File: config.mk
export PLATFORM = asap7
export DESIGN_NAME = clk_div_monitor
export DESIGN_NICKNAME = d
export VERILOG_FILES = /design/src/rtl/clk_div_mon_pkg.sv /design/src/rtl/clk_div_edge_det.sv /design/src/rtl/clk_div_monitor.sv
export SDC_FILE = /design/constraint.sdc
export NUM_CORES = 1
export LEC_CHECK = 0
export ABC_CLOCK_PERIOD_IN_PS = 540
export BUFFER_PORTS_ARGS = -buffer_cell BUFx3_ASAP7_75t_R
export CORE_MARGIN = 1
export CORE_UTILIZATION = 45
export CORNER = BC
export DETAILED_ROUTE_END_ITERATION = 8
export PLACE_DENSITY = 0.73
export REMOVE_ABC_BUFFERS = 1
export SYNTH_ARGS = -nofsm -noshare
export SYNTH_HDL_FRONTEND = slang
export SYNTH_SLANG_ARGS = --single-unit
export TNS_END_PERCENT = 1
File: constraint.sdc
# times in ps, capacitances in fF
create_clock -name clk -period 540 [get_ports clk]
set_clock_uncertainty 20 [all_clocks]
set_input_delay 27 -clock clk [delete_from_list [all_inputs] [get_ports clk]]
set_output_delay 27 -clock clk [all_outputs]
set_load 5 [all_outputs]
File: src/rtl/clk_div_mon_pkg.sv
// Shared types for the divided-clock period/duty monitor.
package clk_div_mon_pkg;

    typedef enum logic [1:0] {
        IDLE      = 2'd0,
        WAIT_EDGE = 2'd1,
        MEASURE   = 2'd2,
        LOCKED    = 2'd3
    } mon_state_e;

    function automatic logic within_tol(input logic [31:0] value,
                                        input logic [31:0] target,
                                        input logic [31:0] tol);
        logic [31:0] diff;
        if (value >= target) begin
            diff = value - target;
        end else begin
            diff = target - value;
        end
        return (diff <= tol);
    endfunction

endpackage

File: src/rtl/clk_div_edge_det.sv
// Rising/falling edge detector for a signal already synchronous to i_clk.
module clk_div_edge_det (
    input  logic i_clk,
    input  logic i_rst,
    input  logic i_sig,
    output logic o_rise,
    output logic o_fall
);

    logic r_d_q;

    // Previous-cycle copy of the monitored signal
    always_ff @(posedge i_clk or posedge i_rst) begin
        if (i_rst) begin
            r_d_q <= 1'b0;
        end else begin
            r_d_q <= i_sig;
        end
    end

    assign o_rise = i_sig & ~r_d_q;
    assign o_fall = ~i_sig & r_d_q;

endmodule

File: src/rtl/clk_div_monitor.sv
// Measures period and high phase of a divided clock in source-clock cycles,
// declares lock after a run of matching periods and flags later deviations.
module clk_div_monitor
    import clk_div_mon_pkg::*;
#(
    parameter int unsigned DIV_FACTOR = 10,
    parameter int unsigned TOL        = 0,
    parameter int unsigned LOCK_COUNT = 4,
    parameter int unsigned CNT_W      = 16
) (
    input  logic             clk,
    input  logic             rst,
    input  logic             clk_div_in,
    input  logic             en,
    input  logic             err_clr,
    output logic [CNT_W-1:0] period_out,
    output logic             period_valid,
    output logic [CNT_W-1:0] high_out,
    output logic             locked,
    output logic             err,
    output logic [15:0]      edge_cnt
);

    localparam logic [CNT_W-1:0] CYC_MAX   = {CNT_W{1'b1}};
    localparam logic [CNT_W-1:0] LOCK_CNT  = CNT_W'(LOCK_COUNT);
    localparam logic [31:0]      STALL_LIM = 32'(2 * DIV_FACTOR);

    mon_state_e       r_state;
    mon_state_e       w_state_nxt;
    logic [CNT_W-1:0] r_cyc;
    logic [CNT_W-1:0] r_good;
    logic [CNT_W-1:0] w_good_nxt;
    logic [CNT_W-1:0] w_good_inc;
    logic [CNT_W-1:0] r_period;
    logic [CNT_W-1:0] r_high;
    logic [15:0]      r_edge_cnt;
    logic             r_locked;
    logic             w_locked_nxt;
    logic             r_err;
    logic             r_pv;
    logic             w_pv_nxt;
    logic             w_err_set;
    logic             w_rise;
    logic             w_fall;
    logic             w_good_per;
    logic             w_stall;
    logic             w_measuring;
    logic             w_clear;

    clk_div_edge_det u_edge_det (
        .i_clk  (clk),
        .i_rst  (rst),
        .i_sig  (clk_div_in),
        .o_rise (w_rise),
        .o_fall (w_fall)
    );

    assign w_good_per  = within_tol(32'(r_cyc), DIV_FACTOR, TOL);
    // A rise on the threshold edge is a (bad) period, not a stall
    assign w_stall     = ~w_rise & (32'(r_cyc) >= STALL_LIM);
    assign w_good_inc  = r_good + CNT_W'(1);
    assign w_measuring = en & ((r_state == MEASURE) | (r_state == LOCKED));
    assign w_clear     = ~en | (r_state == IDLE);

    // FSM state register
    always_ff @(posedge clk or posedge rst) begin
        if (rst) begin
            r_state <= IDLE;
        end else begin
            r_state <= w_state_nxt;
        end
    end

    // Next-state, lock bookkeeping and error-set decode
    always_comb begin
        w_state_nxt  = r_state;
        w_good_nxt   = r_good;
        w_locked_nxt = r_locked;
        w_pv_nxt     = 1'b0;
        w_err_set    = 1'b0;
        if (!en) begin
            w_state_nxt  = IDLE;
            w_good_nxt   = {CNT_W{1'b0}};
            w_locked_nxt = 1'b0;
        end else begin
            case (r_state)
                IDLE: begin
                    w_state_nxt  = WAIT_EDGE;
                    w_good_nxt   = {CNT_W{1'b0}};
                    w_locked_nxt = 1'b0;
                end
                WAIT_EDGE: begin
                    if (w_rise) begin
                        w_state_nxt = MEASURE;
                    end else begin
                        w_state_nxt = WAIT_EDGE;
                    end
                end
                MEASURE: begin
                    if (w_rise) begin
                        w_pv_nxt = 1'b1;
                        if (w_good_per) begin
                            w_good_nxt = w_good_inc;
                            if (w_good_inc >= LOCK_CNT) begin
                                w_state_nxt  = LOCKED;
                                w_locked_nxt = 1'b1;
                            end else begin
                                w_state_nxt = MEASURE;
                            end
                        end else begin
                            w_good_nxt = {CNT_W{1'b0}};
                        end
                    end else if (w_stall) begin
                        w_state_nxt = WAIT_EDGE;
                        w_good_nxt  = {CNT_W{1'b0}};
                    end else begin
                        w_state_nxt = MEASURE;
                    end
                end
                LOCKED: begin
                    if (w_rise) begin
                        w_pv_nxt = 1'b1;
                        if (!w_good_per) begin
                            w_state_nxt  = MEASURE;
                            w_good_nxt   = {CNT_W{1'b0}};
                            w_locked_nxt = 1'b0;
                            w_err_set    = 1'b1;
                        end else begin
                            w_state_nxt = LOCKED;
                        end
                    end else if (w_stall) begin
                        w_state_nxt  = WAIT_EDGE;
                        w_good_nxt   = {CNT_W{1'b0}};
                        w_locked_nxt = 1'b0;
                        w_err_set    = 1'b1;
                    end else begin
                        w_state_nxt = LOCKED;
                    end
                end
                default: begin
                    w_state_nxt  = IDLE;
                    w_good_nxt   = {CNT_W{1'b0}};
                    w_locked_nxt = 1'b0;
                end
            endcase
        end
    end

    // Counters, measurement captures and sticky error
    always_ff @(posedge clk or posedge rst) begin
        if (rst) begin
            r_cyc      <= {CNT_W{1'b0}};
            r_good     <= {CNT_W{1'b0}};
            r_period   <= {CNT_W{1'b0}};
            r_high     <= {CNT_W{1'b0}};
            r_edge_cnt <= 16'd0;
            r_locked   <= 1'b0;
            r_err      <= 1'b0;
            r_pv       <= 1'b0;
        end else begin
            r_good   <= w_good_nxt;
            r_locked <= w_locked_nxt;
            r_pv     <= w_pv_nxt;

            if (w_clear) begin
                r_cyc <= {CNT_W{1'b0}};
            end else if (w_rise) begin
                r_cyc <= CNT_W'(1);
            end else if (r_cyc != CYC_MAX) begin
                r_cyc <= r_cyc + CNT_W'(1);
            end else begin
                r_cyc <= r_cyc;
            end

            if (w_clear) begin
                r_edge_cnt <= 16'd0;
            end else if (w_rise) begin
                r_edge_cnt <= r_edge_cnt + 16'd1;
            end else begin
                r_edge_cnt <= r_edge_cnt;
            end

            if (w_pv_nxt) begin
                r_period <= r_cyc;
            end else begin
                r_period <= r_period;
            end

            if (w_fall && w_measuring) begin
                r_high <= r_cyc;
            end else begin
                r_high <= r_high;
            end

            if (w_err_set) begin
                r_err <= 1'b1;
            end else if (err_clr) begin
                r_err <= 1'b0;
            end else begin
                r_err <= r_err;
            end
        end
    end

    assign period_out   = r_period;
    assign period_valid = r_pv;
    assign high_out     = r_high;
    assign locked       = r_locked;
    assign err          = r_err;
    assign edge_cnt     = r_edge_cnt;

endmodule

==> Word-level counts from Yosys, hierarchy flattened <==
Cells that the tools add are included.
{ "word_totals": {"ff_bits": 86, "inputBits": 5, "wordCells": 89} }
{ "op_classes": {"n_addsub": 5, "magnitude_cmp": 4, "eq_ne": 11, "mux": 41, "bitwise": 10, "n_reduce_logical": 8} }
{ "ops": {"columns": ["op", "n"], "rows": [
  ["$mux W16", 11],
  ["$add A16 B1 Y16 const B", 3],
  ["$pmux W16 S3", 1],
  ["$le A32 B1 Y1 const B", 1],
  ["$mux W32", 1],
  ["$mux W1", 19],
  ["$sub A16 B4 Y17 const B", 1],
  ["$sub A4 B16 Y17 const A", 1],
  ["$ge A16 B3 Y1 const B", 1],
  ["$ge A16 B4 Y1 const B", 1],
  ["$ge A16 B5 Y1 const B", 1],
  ["$ne A16 B16 Y1 const B", 1],
  ["$mux W2", 7],
  ["$ne A4 B4 Y1 const B", 3],
  ["$pmux W2 S4", 1],
  ["$ne A3 B3 Y1 const B", 2],
  ["$reduce_and A6 Y1", 1],
  ["$and A1 B1 Y1", 4],
  ["$eq A2 B2 Y1 const B", 2],
  ["$ne A4 B1 Y1 const B", 1],
  ["$not A1 Y1", 4],
  ["$reduce_bool A2 Y1", 2],
  ["$ne A3 B2 Y1 const B", 1],
  ["$pmux W1 S3", 1],
  ["7 further kinds", 8]
]} }

==> Longest topological paths before layout <==
Gate-level depths: netlist of run 1.
{ "depth": {"word_depth": 9, "mapped_depth": 10, "depth_no_buf": 7} }

==> By module <==
A second synthesis of run 1 with hierarchy kept.
{ "unflattened": {"hier_cells": 531, "area_unflattened_um2": 73.250} }
{ "by_module_without_submodules": {"columns": ["mod", "instances", "cells_each", "area_per_inst_um2", "seq_area_each_um2"], "rows": [
  ["clk_div_monitor", 1, 526, 72.550, 32.222],
  ["clk_div_edge_det", 1, 5, 0.700, 0.379]
]} }

==> Worst setup path after synthesis of run 1 <==
Ideal clock, no wire load.
{ "synth_timing": {"path_kind": "register -> register", "from": "register r_cyc[4]", "to": "register r_cyc[0]", "setup_ps": 14.7, "arrival_time_ps": 276.8, "t_required_ps": 505.3, "setup_slack_ps": 228.6, "path_stages_with_launch": 9, "synth_period_minus_slack_ps": 311.4, "path_cell_list": "DFFASRHQNx1 -> OR5x1 -> OR3x2 -> OR4x2 -> OR4x2 -> OR3x2 -> NOR2x2 -> BUFx6f -> OA21x2"} }
{ "synth_via": {"elab_chain_cells": 2} }
{ "synth_rtl": {"columns": ["element", "line", "source"], "rows": [
  ["start: declaration", "clk_div_monitor.sv:30", "logic [CNT_W-1:0] r_cyc;"],
  ["start signal: assignment", "clk_div_monitor.sv:152", "r_cyc <= {CNT_W{1'b0}};"],
  ["start signal: assignment", "clk_div_monitor.sv:166", "r_cyc <= {CNT_W{1'b0}};"],
  ["start signal: assignment", "clk_div_monitor.sv:170", "r_cyc <= r_cyc + CNT_W'(1);"],
  ["$ne A16 B16 Y1", "clk_div_monitor.sv:169", "end else if (r_cyc != CYC_MAX) begin"],
  ["$reduce_bool A3 Y1 (no source line)", null, null]
]} }
Every way passes these cells.
A chain may end at the register's enable or synchronous reset.

==> Final worst setup path of run 1 <==
{ "layout_timing": {"from": "register r_cyc[8]", "to": "register r_good[10]"} }
{ "layout_via": {"elab_chain_cells": 7, "word_cells_on_any_way": 15, "cone_classes": "add/sub: 2; order compare: 3; eq/ne: 1; mux: 7; bitwise: 1; reduce/logical: 1"} }
{ "layout_rtl": {"columns": ["element", "line", "source"], "rows": [
  ["$sub A4 B16 Y17 (tied with other cells)", "clk_div_mon_pkg.sv:18", "diff = target - value;"],
  ["$mux W32", "clk_div_mon_pkg.sv:15", "if (value >= target) begin"],
  ["$le A32 B1 Y1", "clk_div_mon_pkg.sv:20", "return (diff <= tol);"],
  ["$mux W16", "clk_div_monitor.sv:102", "if (w_good_per) begin"],
  ["$mux W16", "clk_div_monitor.sv:100", "if (w_rise) begin"],
  ["$pmux W16 S3", "clk_div_monitor.sv:86", "case (r_state)"],
  ["$mux W16", "clk_div_monitor.sv:81", "if (!en) begin"],
  ["end signal: assignment", "clk_div_monitor.sv:153", "r_good <= {CNT_W{1'b0}};"],
  ["end signal: assignment", "clk_div_monitor.sv:161", "r_good <= w_good_nxt;"],
  ["end: declaration", "clk_div_monitor.sv:31", "logic [CNT_W-1:0] r_good;"]
]} }
Parallel ways exist; a longest one is shown, timed or not.

==> results of run 1 <==
## worst min-delay path by stage
stage	slack, ps	to
floorplan	-3	u_edge_det.r_d_q$_DFF_PP0_
global placement	11	u_edge_det.r_d_q$_DFF_PP0_
detailed placement	11	u_edge_det.r_d_q$_DFF_PP0_
CTS	4	u_edge_det.r_d_q$_DFF_PP0_
global route	5	err$_DFFE_PP0P_
finish	5	high_out[4]$_DFFE_PP0P_
## logic make-up (layout without fill, tap and decap cells)
| kind of cell | after synthesis | in the layout | synth area share, % |
|---|---|---|---|
| buffers and inverters | 112 | 163 | 8.649 |
| AND/OR/NAND/NOR | 188 | 188 | 24.58 |
| flip-flops | 86 | 86 | 45.50 |
| AO/OA/AOI/OAI | 125 | 125 | 18.52 |
| XOR/XNOR | 12 | 12 | 2.686 |
| other | 1 | 86 | 0.06105 |
## synthesized netlist by cell type, types with 2 or more instances
library cell,number,area (um^2)
AO21x1,21,1.837
AND2x2,15,1.312
OR3x1,19,1.662
AO22x1,5,0.6561
BUFx6f,2,0.2916
OR4x1,3,0.3062
OA21x2,63,6.430
XOR2x2,7,1.123
AO32x1,12,1.400
OR3x4,2,0.2624
NAND2x1,60,5.249
BUFx3,6,0.5249
AOI21x1,2,0.2333
INVx1,77,3.368
OR4x2,3,0.3499
OAI21x1,10,1.166
AND3x1,33,2.887
OA211x2,9,1.050
NAND3x1,4,0.6415
NOR2x1,4,0.3499
AND5x1,7,0.8165
OR3x2,2,0.2041
OR5x1,4,0.4666
DFFASRHQNx1,86,32.60
AOI211x1,2,0.3499
AND4x1,12,1.225
BUFx2,26,1.895
XNOR2x2,5,0.8019
OR2x2,18,1.575
## power breakdown
group / leakage [nW] / internal, W / switching, W
combinational: 33.2 / 0.0000709 / 0.0000976
sequential: 9.05 / 0.000198 / 0.0000100
clock: 1.14 / 0.0000500 / 0.0000895
## metal layers
layer,up-vias,global-route usage (%)
M7,-,0
M4,40,2.196
M1,1936,-
M5,0,2.618
M2,2861,18.90
M3,327,15.51
M6,0,0
## per-stage QoR
step / power (W) / util [%] / setup slack [ps] / hold slack [ps]
after floorplan: 0.0003272 / - / 201.9 / -2.972
after global placement: 0.0003798 / 51.28 / 174.4 / 10.71
after detailed placement: 0.0003804 / 51.28 / 169.6 / 10.77
after CTS: 0.0005209 / 52.91 / 168.4 / 4.437
after global routing: 0.0005339 / 52.91 / 151.6 / 4.665
final: 0.0005163 / 52.91 / 164.6 / 5.141
## worst max-delay path, stage by stage, from the launching register on
cell and delay (ps):
DFFASRHQNx1 72, AND5x1 47, AND4x1 29, OA33x2 23, AOI211x1 63, OA211x2 61, AO21x1 28, AO32x1 26
## state kept, by name, indices dropped and copies added (netlist names)
signal,count
r_state,2
u_edge_det.r_d_q,1
period_valid,1
edge_cnt,16
err,1
r_cyc,16
locked,1
r_good,16
high_out,16
period_out,16
## final cells by class
cell class                 instances  area [um^2]  share of cell area, %
sequential                        86        32.60                  39.43
tie                               86        3.762                  4.549
clock buffer                      10       0.9914                  1.199
tap                               92        2.683                  3.245
clock inverter                     6       0.5395                 0.6524
inverter                          77        3.383                  4.091
timing repair buffer              70        5.919                  7.159
multi-input combinational        325        32.81                  39.68
## what timing repair did
action	4_1_cts	5_1_grt
resized for setup	0	0
endpoints found under the hold margin	46	0
endpoints found under the setup margin	0	0
hold buffers	14	0
==> results.py, run 1 <==
metrics = {
    "drt": {
        "wl_m2_um": 513,
        "drc_errors": 0,
        "wl_mm": 1.360,
        "post_drt_wl_per_cell_um": 1.809,
        "top_layer": "M5",
        "via_per_inst": 6.867,
        "vias": 5164,
        "drt-initial-drc-count": 138,
        "route.m3.wl_um": 685,
        "first_pass_iters": 4,
        "wl_m4_um": 124,
        "ant_nets": 0,
    },
    "pwr": {
        "power_density_nw_per_um2": 6245,
        "peakVddDrop_v": 0.001793,
        "p_leak_nw": 43.36,
    },
    "floorplanning": {
        "ios": 56,
        "rows": 46,
        "die_w_um": 14.62,
        "core-area_um2": 156.3,
        "die_y_um": 14.62,
        "dieArea_um2": 213.7,
        "start_util_pct": 45.85,
    },
    "sta": {
        "timing.slew.headroom_pct": 32.61,
        "tightestPinTransition_ps": 215.6,
        "hold_viol_final": 0,
        "finalCritPeriodShare_pct": 69.52,
        "drv_slew": 0,
        "fmax_mhz": 2664,
        "finalSetupViolCount": 0,
        "setup_tns_ps": 0,
        "min_period_ps": 375.4,
        "rsz0062_at_grt": "no",
    },
    "global_route": {
        "grt_pass1_wl_mm": 2.234,
        "track_usage_pct": 7.998,
        "grt_max_degree": 56,
        "grt_pass1_vias": 4750,
        "grt_overflow": 0,
    },
    "place": {
        "dpl_cell_area_um2": 80.13,
        "placed_cells": 722,
        "place_congestion": 0.6041,
        "post-dp-hpwl_um": 926.8,
        "port_buffers": 55,
    },
    "setup_path": {
        "critPathArrivalTime_ps": 402,
        "path_max_fanout": 18,
        "worstSetupPathType": "register to register",
        "r2r-end": "r_good[10]$_DFFE_PP0P_",
        "required_ps": 566,
        "r2r-start": "r_cyc[8]$_DFFE_PP0P_",
        "crit_end": "r_good[10]$_DFFE_PP0P_",
        "startpoint": "r_cyc[8]$_DFFE_PP0P_",
        "reg2regPathDepth": 7,
        "worstSetupEndpointType": "register",
        "reg2reg_setup_slack_ps": 165,
        "cp-start-kind": "register",
    },
    "job": {
        "drv_cap": 0,
    },
    "clock_tree": {
        "clockBufferDepth": 2,
        "cts_setup_buffers": 0,
        "clkSinkCount": 86,
        "h-tree-depth": 3,
        "cts_tree": "done",
        "clock_latency_ps": 49,
        "ctsRootBufferMaster": "BUFx4",
        "cts_made_buffers": 9,
        "clk_pin_slew_ps": 21,
    },
    "synthesis": {
        "avgSynthCellArea_um2": 0.1367,
        "synth_seq_cells": 86,
        "synth_warnings": 1,
        "netlist_instances": 524,
        "synth-seq-area-share_pct": 45.50,
        "synth_flop_cell": "DFFASRHQNx1",
        "ys_types": 34,
        "synth_area_um2": 71.65,
        "synthArstFlopShare_pct": 100.0,
    },
    "layout": {
        "final_cell_area_um2": 82.68,
        "antenna_cells": 0,
        "instances_no_fill": 752,
        "drive_gt1_share_pct": 32.27,
        "area_delta_synth_final_pct": 15.41,
        "fin_nets": 660,
        "final_cell_mix": "DFFASRHQNx1 (86), TIEHIx1 (86), INVx1 (76), OA21x2 (63), NAND2x1 (60)",
        "fillers": 855,
    },
    "outcome": {
        "status": "finished, final reports clean",
    },
    "worst_hold_path": {
        "hp-class": "primary input to async pin",
    },
}
(Power assumes the default switching activity.)
==> run 2, diff against run 1 <==
- ABC_CLOCK_PERIOD_IN_PS: 540 -> 336
- PLACE_DENSITY: 0.73 -> 0.76
- clock period: 540 -> 336 ps (I/O delays scaled with it)
==> run 2 against run 1 <==
Die area unchanged. Worst setup slack worse by 140 ps. Non-clock buffer count grew 23. Via count increased by 2.1%. Clock-buffer cell count is 1 lower. Clock power grew 65%. Design area increased by 2.8%. Final cell count increased by 3.1%. Power rose by 62%. Hold slack worse by 4.2 ps. Combinational power rose by 62%.
==> results.py, run 2 (synthesis gave the netlist of run 1 again) <==
metrics = {
    "outcome": {
        "status": "finished, final reports clean",
    },
    "pwr": {
        "p_clk_share_pct": 27.4,
        "share_comb_of_total_power_pct": 32.8,
        "power_density_nw_per_um2": 9841,
        "p_seq_share_pct": 39.8,
        "p_sw_share_pct": 38.60,
        "internal_power_w": 0.0005135,
        "peakVddDrop_v": 0.002694,
        "switchingPower_w": 0.0003228,
        "p_leak_nw": 46.60,
    },
    "clock_tree": {
        "clock_latency_ps": 50,
        "cts_setup_buffers": 0,
        "post_cts_resized": 0,
        "clkSinkCount": 86,
        "h-tree-depth": 3,
        "clockBufferDepth": 2,
        "hold_buffers": 16,
        "ctsRootBufferMaster": "BUFx4",
        "clk_pin_slew_ps": 23,
        "cts_tree": "done",
        "cts_made_buffers": 9,
    },
    "global_route": {
        "grt_pass1_vias": 4836,
        "grt_pass1_wl_mm": 2.261,
        "grt_overflow": 0,
        "track_usage_pct": 8.079,
        "grt_max_degree": 49,
    },
    "sta": {
        "finalSetupViolCount": 0,
        "rsz0062_at_grt": "no",
        "timing.slew.headroom_pct": 48.98,
        "worst_hold_slack_ps": 0.9813,
        "fmax_mhz": 3161,
        "min_period_ps": 316.3,
        "setup_tns_ps": 0,
        "finalCritPeriodShare_pct": 94.15,
        "drv_slew": 0,
        "hold_viol_final": 0,
        "tightestPinTransition_ps": 163.3,
    },
    "setup_path": {
        "worstSetupPathType": "register to register",
        "crit_path_max_incr_delay_ps": 52,
        "required_ps": 352,
        "cpMaxStageDelayCell": "DFFASRHQNx1",
        "reg2reg_setup_slack_ps": 20,
        "cp-start-kind": "register",
        "path_delay_family": "simple AND/OR/NAND/NOR gates",
        "r2r-end": "r_good[8]$_DFFE_PP0P_",
        "r2r-start": "r_cyc[9]$_DFFE_PP0P_",
        "path_buf_inv": 2,
        "path_max_fanout": 16,
        "critPathArrivalTime_ps": 332,
        "reg2regPathDepth": 9,
        "worstSetupEndpointType": "register",
        "path_cells": "BUFx3, AND4x1, AND5x1, NAND3x1, AOI211x1, BUFx3, AND3x1, AND5x1, OR3x1",
    },
    "floorplanning": {
        "start_util_pct": 45.85,
        "die_w_um": 14.62,
        "dieArea_um2": 213.7,
        "core-area_um2": 156.3,
        "die_y_um": 14.62,
        "rows": 46,
        "ios": 56,
    },
    "layout": {
        "area_delta_synth_final_pct": 18.62,
        "seqCellArea_um2": 32.60,
        "drive_gt1_share_pct": 34.55,
        "antenna_cells": 0,
        "final_cell_area_um2": 84.99,
        "fin_nets": 683,
        "multiInputGateArea_um2": 32.81,
        "final_cell_mix": "DFFASRHQNx1 (86), TIEHIx1 (86), INVx1 (76), BUFx3 (76), OA21x2 (63)",
        "fillers": 817,
    },
    "drt": {
        "wl_m2_um": 500,
        "route.m3.wl_um": 721,
        "via_per_inst": 6.804,
        "ant_nets": 0,
        "first_pass_iters": 4,
        "drt-initial-drc-count": 93,
        "drc_errors": 0,
        "wl_mm": 1.382,
        "vias": 5273,
        "post_drt_wl_per_cell_um": 1.783,
        "wl_m4_um": 125,
    },
    "place": {
        "port_buffers": 55,
        "place_congestion": 0.5996,
        "dpl_cell_area_um2": 82.03,
        "post-dp-hpwl_um": 974.9,
    },
    "worst_hold_path": {
        "hp-class": "primary input to async pin",
    },
    "job": {
        "drv_cap": 0,
    },
}
[run 2: metrics by stage]
step | total power (W) | worst slack, ps | instances | utilization [%]
2_1_floorplan | 0.0005258 | -2.133 | 574 | -
3_3_place_gp | 0.0006110 | 31.99 | 743 | 52.49
3_5_place_dp | 0.0006123 | 28.75 | 743 | 52.49
4_1_cts | 0.0008427 | 23.91 | 775 | 54.39
5_1_grt | 0.0008653 | 13.91 | 775 | 54.39
6_report | 0.0008364 | 19.66 | 775 | 54.39
[run 2: cell type report]
class                   instances  area share (%)
repair buffers                 93           9.367
tie cells                      86           4.426
multi-input cells             325           38.60
clock buffers                   9           1.081
clock inverters                 7           1.029
flip-flops and latches         86           38.36
well taps                      92           3.157
inverters                      77           3.980
[run 2: how the worst max path moves through the flow]
stage / endpoint / slack [ps] / from / depth (start not counted)
after global placement: r_good[8]$_DFFE_PP0P_ / 32 / r_cyc[9]$_DFFE_PP0P_ / 9
after CTS: r_good[8]$_DFFE_PP0P_ / 24 / r_cyc[9]$_DFFE_PP0P_ / 9
after detailed placement: r_good[8]$_DFFE_PP0P_ / 29 / r_cyc[9]$_DFFE_PP0P_ / 9
after global routing: r_good[8]$_DFFE_PP0P_ / 14 / r_cyc[9]$_DFFE_PP0P_ / 9
final: r_good[8]$_DFFE_PP0P_ / 20 / r_cyc[9]$_DFFE_PP0P_ / 9
after floorplan: r_good[11]$_DFFE_PP0P_ / -2 / r_cyc[8]$_DFFE_PP0P_ / 7
[run 2: layer usage]
metal	global-route usage, %	up-vias	part of all wire, %
M7	0	-	0
M6	0	0	0
M5	2.638	0	2.5
M4	2.029	40	9.0
M3	16.72	333	52
M2	18.01	2918	36
M1	-	1982	-
[run 2: power groups by stage]
stage	Sequential [W]	Clock (W)	Combinational, W
global placement	0.000342	0	0.000269
floorplan	0.000342	0	0.000184
finish	0.000333	0.000229	0.000274
CTS	0.000333	0.000234	0.000276
detailed placement	0.000342	0	0.000270
global route	0.000335	0.000245	0.000285
[run 2: worst reg2reg max path, stage delays in order (launching register included)]
cell	delay (ps)
DFFASRHQNx1	52
BUFx3	21
AND4x1	30
AND5x1	34
NAND3x1	10
AOI211x1	17
BUFx3	27
AND3x1	43
AND5x1	36
OR3x1	13
